===== src/rtl/alu_pkg.sv =====
// Shared ALU select codes, funct3 encodings and execute-stage bundles.
package alu_pkg;

  localparam int XLEN = 32;

  localparam logic [3:0] ALU_ADD  = 4'h0;
  localparam logic [3:0] ALU_SUB  = 4'h1;
  localparam logic [3:0] ALU_AND  = 4'h2;
  localparam logic [3:0] ALU_OR   = 4'h4;
  localparam logic [3:0] ALU_XOR  = 4'h6;
  localparam logic [3:0] ALU_SLL  = 4'h8;
  localparam logic [3:0] ALU_SRL  = 4'hA;
  localparam logic [3:0] ALU_SLT  = 4'hC;
  localparam logic [3:0] ALU_SLTU = 4'hE;

  localparam logic [2:0] F3_ADD  = 3'b000;
  localparam logic [2:0] F3_SLL  = 3'b001;
  localparam logic [2:0] F3_SLT  = 3'b010;
  localparam logic [2:0] F3_SLTU = 3'b011;
  localparam logic [2:0] F3_XOR  = 3'b100;
  localparam logic [2:0] F3_SR   = 3'b101;
  localparam logic [2:0] F3_OR   = 3'b110;
  localparam logic [2:0] F3_AND  = 3'b111;

  typedef struct packed {
    logic [XLEN-1:0] a;
    logic [XLEN-1:0] b;
    logic [3:0]      sel;
    logic            illegal;
  } id_ex_t;

  typedef struct packed {
    logic [XLEN-1:0] result;
    logic            cout;
    logic            of;
    logic            zf;
    logic            illegal;
  } ex_wb_t;

endpackage


===== src/rtl/alu.sv =====
// 32-bit combinational ALU; carry/overflow only meaningful for add/sub.
module alu
  import alu_pkg::*;
(
  input  logic [XLEN-1:0] a_i,
  input  logic [XLEN-1:0] b_i,
  input  logic [3:0]      sel_i,
  output logic [XLEN-1:0] result_o,
  output logic            carry_out_flag_o,
  output logic            overflow_o,
  output logic            zero_flag_o
);

  logic            is_sub;
  logic [XLEN-1:0] bb;
  logic [XLEN:0]   sum;

  assign is_sub = (sel_i == ALU_SUB);
  assign bb     = is_sub ? ~b_i : b_i;
  // Subtract as a + ~b + 1, so carry-out means "no borrow".
  assign sum    = {1'b0, a_i} + {1'b0, bb}
                + {{XLEN{1'b0}}, is_sub};

  always_comb begin
    result_o         = '0;
    carry_out_flag_o = 1'b0;
    overflow_o       = 1'b0;
    unique case (sel_i)
      ALU_ADD, ALU_SUB: begin
        result_o         = sum[XLEN-1:0];
        carry_out_flag_o = sum[XLEN];
        overflow_o       = (a_i[XLEN-1] == bb[XLEN-1])
                        && (sum[XLEN-1] != a_i[XLEN-1]);
      end
      ALU_AND:  result_o = a_i & b_i;
      ALU_OR:   result_o = a_i | b_i;
      ALU_XOR:  result_o = a_i ^ b_i;
      ALU_SLL:  result_o = a_i << b_i[4:0];
      ALU_SRL:  result_o = a_i >> b_i[4:0];
      ALU_SLT:  result_o = {{(XLEN-1){1'b0}},
                            $signed(a_i) < $signed(b_i)};
      ALU_SLTU: result_o = {{(XLEN-1){1'b0}}, a_i < b_i};
      default:  result_o = '0;
    endcase
  end

  assign zero_flag_o = ~|result_o;

endmodule


===== src/rtl/alu_decode.sv =====
// funct3/funct7 to ALU select mapping; SRA/SRAI flagged as unsupported.
module alu_decode
  import alu_pkg::*;
(
  input  logic [2:0] funct3_i,
  input  logic       funct7_5_i,
  input  logic       is_imm_i,
  output logic [3:0] sel_o,
  output logic       illegal_o
);

  always_comb begin
    sel_o     = ALU_ADD;
    illegal_o = 1'b0;
    unique case (funct3_i)
      F3_ADD:  sel_o = (funct7_5_i && !is_imm_i) ? ALU_SUB : ALU_ADD;
      F3_SLL:  sel_o = ALU_SLL;
      F3_SLT:  sel_o = ALU_SLT;
      F3_SLTU: sel_o = ALU_SLTU;
      F3_XOR:  sel_o = ALU_XOR;
      F3_SR: begin
        if (funct7_5_i) illegal_o = 1'b1;
        else            sel_o     = ALU_SRL;
      end
      F3_OR:   sel_o = ALU_OR;
      F3_AND:  sel_o = ALU_AND;
    endcase
  end

endmodule


===== src/rtl/alu_exec_stage.sv =====
// Two-register execute stage: operand register, ALU, result register.
module alu_exec_stage #(
  parameter int XLEN = 32,
  parameter int RD_W = 5
) (
  input  logic            clk,
  input  logic            rst,
  input  logic            in_valid,
  output logic            in_ready,
  input  logic [2:0]      in_funct3,
  input  logic            in_funct7_5,
  input  logic            in_is_imm,
  input  logic [XLEN-1:0] in_rs1,
  input  logic [XLEN-1:0] in_rs2,
  input  logic [XLEN-1:0] in_imm,
  input  logic [RD_W-1:0] in_rd,
  input  logic            flush,
  output logic            out_valid,
  input  logic            out_ready,
  output logic [XLEN-1:0] out_result,
  output logic            out_cout,
  output logic            out_of,
  output logic            out_zf,
  output logic            out_illegal,
  output logic [RD_W-1:0] out_rd
);

  import alu_pkg::*;

  id_ex_t          s1_d, s1_q;
  logic            s1_valid_d, s1_valid_q;
  logic [RD_W-1:0] s1_rd_d, s1_rd_q;

  ex_wb_t          s2_d, s2_q;
  logic            out_valid_d, out_valid_q;
  logic [RD_W-1:0] out_rd_d, out_rd_q;

  logic [3:0]      dec_sel;
  logic            dec_ill;
  logic [XLEN-1:0] op_b;
  logic [XLEN-1:0] alu_res;
  logic            alu_c, alu_v, alu_z;
  logic            s2_free, s1_adv, in_fire;

  alu_decode u_dec (
    .funct3_i   (in_funct3),
    .funct7_5_i (in_funct7_5),
    .is_imm_i   (in_is_imm),
    .sel_o      (dec_sel),
    .illegal_o  (dec_ill)
  );

  alu u_alu (
    .a_i              (s1_q.a),
    .b_i              (s1_q.b),
    .sel_i            (s1_q.sel),
    .result_o         (alu_res),
    .carry_out_flag_o (alu_c),
    .overflow_o       (alu_v),
    .zero_flag_o      (alu_z)
  );

  assign op_b     = in_is_imm ? in_imm : in_rs2;
  assign s2_free  = !out_valid_q || out_ready;
  assign s1_adv   = s1_valid_q && s2_free;
  assign in_ready = !rst && !flush
                 && (!s1_valid_q || s2_free);
  assign in_fire  = in_valid && in_ready;

  always_comb begin
    s1_valid_d = s1_valid_q;
    s1_d       = s1_q;
    s1_rd_d    = s1_rd_q;
    if (flush) begin
      s1_valid_d = 1'b0;
    end else if (in_fire) begin
      s1_valid_d  = 1'b1;
      s1_d.a       = in_rs1;
      s1_d.b       = op_b;
      s1_d.sel     = dec_sel;
      s1_d.illegal = dec_ill;
      s1_rd_d      = in_rd;
    end else if (s1_adv) begin
      s1_valid_d = 1'b0;
    end
  end

  // Unsupported ops still retire, but with result and flags zeroed.
  always_comb begin
    out_valid_d = out_valid_q;
    s2_d        = s2_q;
    out_rd_d    = out_rd_q;
    if (flush) begin
      out_valid_d = 1'b0;
    end else if (s1_adv) begin
      out_valid_d  = 1'b1;
      s2_d.illegal = s1_q.illegal;
      s2_d.result  = s1_q.illegal ? '0 : alu_res;
      s2_d.cout    = !s1_q.illegal && alu_c;
      s2_d.of      = !s1_q.illegal && alu_v;
      s2_d.zf      = !s1_q.illegal && alu_z;
      out_rd_d     = s1_rd_q;
    end else if (out_ready) begin
      out_valid_d = 1'b0;
    end
  end

  always_ff @(posedge clk) begin
    if (rst) begin
      s1_valid_q  <= 1'b0;
      s1_q        <= '0;
      s1_rd_q     <= '0;
      out_valid_q <= 1'b0;
      s2_q        <= '0;
      out_rd_q    <= '0;
    end else begin
      s1_valid_q  <= s1_valid_d;
      s1_q        <= s1_d;
      s1_rd_q     <= s1_rd_d;
      out_valid_q <= out_valid_d;
      s2_q        <= s2_d;
      out_rd_q    <= out_rd_d;
    end
  end

  assign out_valid   = out_valid_q;
  assign out_result  = s2_q.result;
  assign out_cout    = s2_q.cout;
  assign out_of      = s2_q.of;
  assign out_zf      = s2_q.zf;
  assign out_illegal = s2_q.illegal;
  assign out_rd      = out_rd_q;

endmodule


===== config.mk =====
export PLATFORM = ihp-sg13g2
export DESIGN_NAME = alu_exec_stage
export DESIGN_NICKNAME = d
export VERILOG_FILES = /design/src/rtl/alu_pkg.sv /design/src/rtl/alu.sv /design/src/rtl/alu_decode.sv /design/src/rtl/alu_exec_stage.sv
export SDC_FILE = /design/constraint.sdc
export NUM_CORES = 1
export LEC_CHECK = 0
export BUFFER_PORTS_ARGS = -buffer_cell sg13g2_buf_4
export CELL_PAD_IN_SITES_DETAIL_PLACEMENT = 1
export CELL_PAD_IN_SITES_GLOBAL_PLACEMENT = 1
export CORE_MARGIN = 24
export CORE_UTILIZATION = 48
export CTS_CLUSTER_DIAMETER = 100
export DETAILED_ROUTE_END_ITERATION = 8
export GPL_TIMING_DRIVEN = 0
export HOLD_SLACK_MARGIN = 0.06
export PLACE_DENSITY_LB_ADDON = 0.1
export SLEW_MARGIN = 10
export SYNTH_ARGS = -nofsm -noshare
export SYNTH_HDL_FRONTEND = slang
export SYNTH_HIERARCHICAL = 1
export SYNTH_SLANG_ARGS = --single-unit

===== constraint.sdc =====
create_clock -name clk -period 4.15 [get_ports clk]
set_input_delay 0 -clock clk [delete_from_list [all_inputs] [get_ports clk]]
set_output_delay 0 -clock clk [all_outputs]
set_load 0.02 [all_outputs]

-- Word-level counts from Yosys, hierarchy flattened
Index checks and enable logic that the tools add are counted.
- input bits: 111
- output and inout port bits: 43
- register bits after elaboration: 117
- logic and storage cells: 83
- muxes and demuxes: 15
- add/sub/neg operators: 2
- equal/unequal tests: 17
- magnitude comparators: 2
- shift-type cells: 2
- reduce and logical (&&, ||, !) cells: 27
- bitwise logic cells: 5
- operator list (operator ; number):
    $pmux 32 s8 ; 1
    $mux 32 ; 3
    $lt 32x32->1 ; 2
    $add 32x32->33 ; 1
    $add 33x1->33 ; 1
    $and 32x32->32 ; 1
    $not 32->32 ; 1
    $or 32x32->32 ; 1
    $pmux 4 s8 ; 1
    $reduce_or 32->1 ; 1
    $shl 32x5->32 ; 1
    $shr 32x5->32 ; 1
    $xor 32x32->32 ; 1
    $eq 4x4->1 const B ; 4
    $eq 3x3->1 const B ; 4
    $logic_and 1x1->1 ; 9
    $mux 1 ; 9
    $eq 4x3->1 const B ; 2
    $logic_not 1->1 ; 7
    $eq 3x2->1 const B ; 2
    $eq 4x1->1 const B ; 1
    $eq 4x2->1 const B ; 1
    $logic_not 4->1 ; 1
    $mux 4 ; 1
    9 further kinds ; 13

-- Depth between registers and ports, before layout
- depth in word-level cells: 8
- gate-level depth with buffers: 34
- depth with buffers taken out: 23

-- Hierarchy
Netlist, hierarchy kept.
- modules (own cells, without submodules) (module ; instances ; cells an instance ; seq. area each (µm²) ; area an instance (µm²)):
    alu ; 1 ; 1593 ; 0.0 ; 16238.0
    alu_exec_stage ; 1 ; 484 ; 5731.7 ; 10320.3
    alu_decode ; 1 ; 13 ; 0.0 ; 146.9

-- Least setup slack after synthesis
Ideal clock, no wire load.
- path kind: register to register
- start: register s1_q[3] (netlist name)
- end: register s2_q, in the netlist out_zf
- setup time: 0.126 ns
- slack: 0.465 ns
- data required time: 4.024 ns
- period minus slack after synthesis: 3.685 ns
- path buffers: 9
- arrival time: 3.558 ns
- stages on the path, launching flop included: 33
- cells stage by stage: dfrbpq_1 buf_8 or3_1 buf_4 nor4_2 a221oi_1 or2_1 buf_4 and3_2 o21ai_1 nand3b_1 buf_4 a22oi_1 buf_2 a21o_2 nand4_1 buf_4 a221oi_1 a21o_2 nand4_1 buf_4 a22oi_1 buf_2 a21o_2 nand4_1 buf_4 a221oi_1 a21o_1 a221oi_1 mux2_1 nor4_2 nand4_1 a21oi_1
- word-level cells in the longest chain between the ends: 8
- elaborated cells on any way between the ends: 17
- classes of those cells: 2 x add/sub; 8 x eq/ne; 2 x mux; 5 x reduce/logical
- ends and longest elaborated chain (element ; RTL line ; text):
    start: declaration ; alu_exec_stage.sv:30 ; id_ex_t s1_d, s1_q;
    start signal: assignment ; alu_exec_stage.sv:111 ; s1_q <= '0;
    start signal: assignment ; alu_exec_stage.sv:118 ; s1_q <= s1_d;
    $eq 4x1->1 ; alu.sv:18, alu.sv:28 ;
    $mux 32 ; alu.sv:19 ; assign bb = is_sub ? ~b_i : b_i;
    $add 32x32->33 ; alu.sv:21 ; assign sum = {1'b0, a_i} + {1'b0, bb}
    $add 33x1->33 ; alu.sv:22 ; + {{XLEN{1'b0}}, is_sub};
    $pmux 32 s8 (*) ; alu.sv:28 ; unique case (sel_i)
    $reduce_or 32->1 (*) ; alu.sv:47 ; assign zero_flag_o = ~|result_o;
    $logic_not 1->1 (*) ; alu.sv:47 ;
    named net alu_z ; alu_exec_stage.sv:42 ; logic alu_c, alu_v, alu_z;
    $logic_and 1x1->1 (*) ; alu_exec_stage.sv:101 ; s2_d.zf = !s1_q.illegal && alu_z;
    end signal: assignment ; alu_exec_stage.sv:114 ; s2_q <= '0;
    end signal: assignment ; alu_exec_stage.sv:121 ; s2_q <= s2_d;
    end: declaration ; alu_exec_stage.sv:34 ; ex_wb_t s2_d, s2_q;
Mark *: on every way through the listed nets, which the timed path passes. The rest lies on a longest branch.
A chain may end at the register's enable or synchronous reset.

-- Worst setup path after layout
- start: register s1_q[44] (netlist name)
- end: register s2_q, in the netlist out_zf
- word-level cells in the longest chain between the ends: 6
- elaborated cells on any way between the ends: 13
- classes of those cells: 2 x add/sub; 2 x order compare; 2 x shift; 1 x mux; 3 x bitwise; 3 x reduce/logical
- ends and longest elaborated chain (element ; RTL line):
    $add 32x32->33 ; alu.sv:21
    $add 33x1->33 ; alu.sv:22
    $pmux 32 s8 (*) ; alu.sv:28
    $reduce_or 32->1 (*) ; alu.sv:47
    $logic_not 1->1 (*) ; alu.sv:47
    named net alu_z ; alu_exec_stage.sv:42
    $logic_and 1x1->1 (*) ; alu_exec_stage.sv:101
Marks and branches as above.

==> impl_summary.md <==
Yosys
The synthesized flop and latch total is 117. The mux share of post-synthesis cell area is 15.44%. Sequential cells were found to cover 21.46% of the synthesized design area. In the synthesized netlist the dominant register cell turns out to be dfrbpq_1. The share of the synthesized area in compound gates (AO/OA/AOI/OAI) is 20.09%.

The count of warnings emitted by yosys is 5. The synthesized netlist devotes 7.446% of its cell area to XOR and XNOR gates. The number of library cell types mapped by synthesis is 43. By area the synthesized netlist is led by dfrbpq_1 21%, mux2_1 14%, o21ai_1 7.1%. The leading area contributor after synthesis is dfrbpq_1. The main combinational cell family by area after synthesis is simple AND/OR/NAND/NOR gates. The post-synthesis cell count is 2090.

The synthesized area per cell is 12.78 sq um. After Yosys synthesis, and, or, nand and nor cells account for 24.99% of the synthesized area. The top cell type's share of synthesized area is 21.46%. The total standard cell area after synthesis is 0.02671 sq mm.

Timing
The max-slew violation count is 0. Headroom to the max-slew limit came out at 70.71%. In the finished design, the share of the clock period the worst path needs comes to 112.0%. The worst hold slack after final layout is 0.06406 ns. The worst-case setup margin in the final layout is -0.4990 ns.

Timing would allow up to 215.1 MHz. The transition time at the pin with the least slew margin is 0.7345 ns. The count of endpoints failing hold in the final timing report is 0. Between clock sinks in the finished design, the worst skew comes to 0.02013 ns. Setup repair after global routing could not meet its margin everywhere. The max-fanout violation count came to 1. The final setup violation count is 7. After layout, the minimum clock period comes to 4.649 ns.

Floorplan
The region available for standard cell placement spans 0.05434 sq mm. The overall die height is 283.9 microns. The effective utilization at floorplan is 49.15%. After floorplanning, the core was divided into 61 placement rows.

The area enclosed by the die boundary is 0.08059 sq mm. The width of the die is 283.9 microns. 154 I/O pins were placed.

The flow inserted 0 tap cells.

Power
Per report_power, the combinational group accounts for 27.4% of the total. The register share of total power is 34.6%. The internal power of the cells is 3.289 mW. The switching power share of the total is 28.98%.

The switching power is 1.342 mW. Dividing total power by cell area gives a power density of 130.5 mW/mm^2. IR analysis of the VDD net gives a maximum drop of 5.644 mV.

The leakage power is 1122 nW. The portion of total power attributed to the clock network is 38.0%.

Drt
The via count of the routed design is 19950. The average routed wire per standard cell is 40.48 microns. The vias per cell is 7.158. The wire length on Metal2 is 51.08 mm. The detailed-routed wire length on Metal3 is 45.93 mm.

Wires add up to 112.8 mm. In this run the remaining antenna-violating nets after routing total 0. The number of iterations in the first detailed-routing pass is 5. The length of routed Metal4 wiring is 15.35 mm. The initial detailed-routing violation count is 2187. The highest layer used for signal routing is Metal5.

After detailed routing, the number of remaining DRC violations is 0.

Critical path
The type of element launching the critical path is a flip-flop. The delay of the slowest cell on the worst path is 0.21 ns. The start-to-end type of the worst setup path is reg -> reg.

On the critical path, the stage with the largest delay is an instance of dfrbpq_1. The worst endpoint data arrival time is 4.90 ns. The most repeated library cell on the critical path is nand4_1. The critical path capture point type is a flip-flop. The required time at the endpoint of the critical path is 4.40 ns. The maximum fanout count along the critical path is 8.

Clocking
The clock-pin slew on the worst setup and hold paths is 0.03 ns. Clock tree synthesis found a total of 117 sinks. The clock passes through at most 3 buffers. The clock insertion delay at the later pin of the skew report is 0.40 ns. The library cell used as clock root buffer is buf_8. The CTS tree is built.

The H-tree level count is 5. The TritonCTS buffer count is 49.

Global route
Entering global routing, the biggest net connects 17 pins. The total overflow left after global routing is 0. The via count of the first global-routing pass is 19185. The number of antenna violations at the first check in global routing is 0.

The global-route wire length before repair is 157.2 mm. The total global routing track utilization is 17.32%.

Status
The final reports fail on max-fanout violations, negative setup slack. The run finished, with violations left.

Placement
The final weighted congestion in routability-driven placement is 0.6369. The area of placed instances is 0.03103 sq mm. The final HPWL from detailed placement is 79.75 mm. The number of buffers added on ports is 152.

Cells and area
Once layout is complete, the utilization of the core stands at 65.33%. The post-route netlist has 12.70% of its cells at a drive strength greater than 1. The library cell used most frequently in the layout, excluding fill and tap cells, is buf_1. Fill cells in the final layout number 3813.

In the layout the commonest cells are 417 x buf_1, 210 x o21ai_1, 203 x mux2_1. The number of nets at the end of the flow is 2889. The number of antenna diodes in the final layout is 0. From synthesis to final layout, the design area changed by 32.92%.

With fillers left out, the area of the finished cells amounts to 0.03550 sq mm.

Hold path
The class of the tightest hold or removal check is in -> reg.

Flow run
The count of maximum capacitance violations is 0.
[final timing paths]
check,start,endpoint,slack (ns),cells after the start
max,s1_q[44]$_SDFFE_PP0P_,out_zf$_SDFFE_PP0P_,-0.50,29
min,rst,s1_q[0]$_SDFFE_PP0P_,0.06,4
max reg2reg,s1_q[44]$_SDFFE_PP0P_,out_zf$_SDFFE_PP0P_,-0.50,29
min reg2reg,out_result[18]$_SDFFE_PP0P_,out_result[18]$_SDFFE_PP0P_,0.30,2
[synth_stat cells, types with 3 or more instances]
| library cell | n |
|---|---|
| a21o_1 | 30 |
| a21o_2 | 5 |
| a21oi_1 | 183 |
| a221oi_1 | 38 |
| a22oi_1 | 72 |
| and2_1 | 53 |
| and3_1 | 8 |
| buf_1 | 202 |
| buf_16 | 7 |
| buf_2 | 31 |
| buf_4 | 15 |
| buf_8 | 9 |
| dfrbpq_1 | 117 |
| inv_1 | 51 |
| inv_2 | 6 |
| mux2_1 | 203 |
| mux4_1 | 11 |
| nand2_1 | 150 |
| nand2b_1 | 45 |
| nand3_1 | 83 |
| nand3b_1 | 9 |
| nand4_1 | 51 |
| nor2_1 | 149 |
| nor2b_1 | 96 |
| nor3_1 | 63 |
| nor3_2 | 4 |
| nor4_1 | 15 |
| nor4_2 | 3 |
| o21ai_1 | 210 |
| or2_1 | 12 |
| or3_1 | 7 |
| or4_1 | 5 |
| xnor2_1 | 114 |
| xor2_1 | 23 |
[through the flow]
| stage | setup WS [ns] | cells | total power [mW] | TNS, ns |
|---|---|---|---|---|
| after global placement | -0.3026 | 2358 | 2.602 | -0.8383 |
| final | -0.4990 | 2787 | 4.632 | -2.114 |
| after detailed placement | -1.228 | 2534 | 2.683 | -5.491 |
| after floorplan | 0.4655 | 2206 | 2.307 | 0 |
| after CTS | -0.1377 | 2767 | 4.486 | -0.2500 |
| after global routing | -0.7610 | 2787 | 4.759 | -3.970 |
[cell families (layout without fill, tap and decap cells)]
| group | count (synthesis) | in the layout |
|---|---|---|
| AOI/OAI and AO/OA | 539 | 539 |
| buffers and inverters | 321 | 902 |
| xor gates and xnor gates | 137 | 137 |
| and+or+nand+nor | 760 | 760 |
| muxes | 215 | 215 |
| DFF | 117 | 117 |
| other | 1 | 117 |
[registers in the layout, indices dropped and copies added, names as in the netlist]
name / count
out_illegal: 1
out_valid: 1
s1_valid_q: 1
out_of: 1
out_zf: 1
out_cout: 1
out_rd: 5
s1_q: 69
out_result: 32
s1_rd_q: 5
[critical path, delay by kind of cell (launching register included)]
family	cells	cell delay (ns)
buffers and inverters	7	0.83
flip-flops	1	0.21
AND/OR/NAND/NOR	9	1.27
multiplexers	1	0.18
AO/OA/AOI/OAI	12	2.01
[layout make-up]
type | instances | area [sq um] | area share [%]
Tie cell | 117 | 849.1 | 2.392
Inverter | 57 | 344.7 | 0.9711
Buffer | 254 | 2384 | 6.716
Clock buffer | 49 | 1504 | 4.237
Multi-Input combinational cell | 1651 | 18240 | 51.39
Sequential cell | 117 | 5741 | 16.17
Timing Repair Buffer | 531 | 6374 | 17.95
Clock inverter | 11 | 59.88 | 0.1687
[routing by layer]
metal / up-vias / track usage (%)
Metal5: - / 0.1787
Metal3: 1626 / 25.33
Metal4: 53 / 4.542
Metal1: 8649 / -
Metal2: 9622 / 41.31
[what timing repair did]
action	4_1_cts	5_1_grt
gates resized for setup	77	31
endpoints found under the setup margin	11	10
pin swaps	50	56
hold buffers	116	0
hold endpoints to repair	81	0
setup buffers	63	31
[power groups by stage]
stage | clock, mW | sequential (mW) | combinational (mW)
2_1_floorplan | 0 | 1.61 | 0.698
3_3_place_gp | 0 | 1.61 | 0.990
3_5_place_dp | 0 | 1.61 | 1.07
4_1_cts | 1.70 | 1.60 | 1.18
5_1_grt | 1.82 | 1.61 | 1.33
6_report | 1.76 | 1.60 | 1.27
Note: power is estimated with default switching activity, not from simulation.
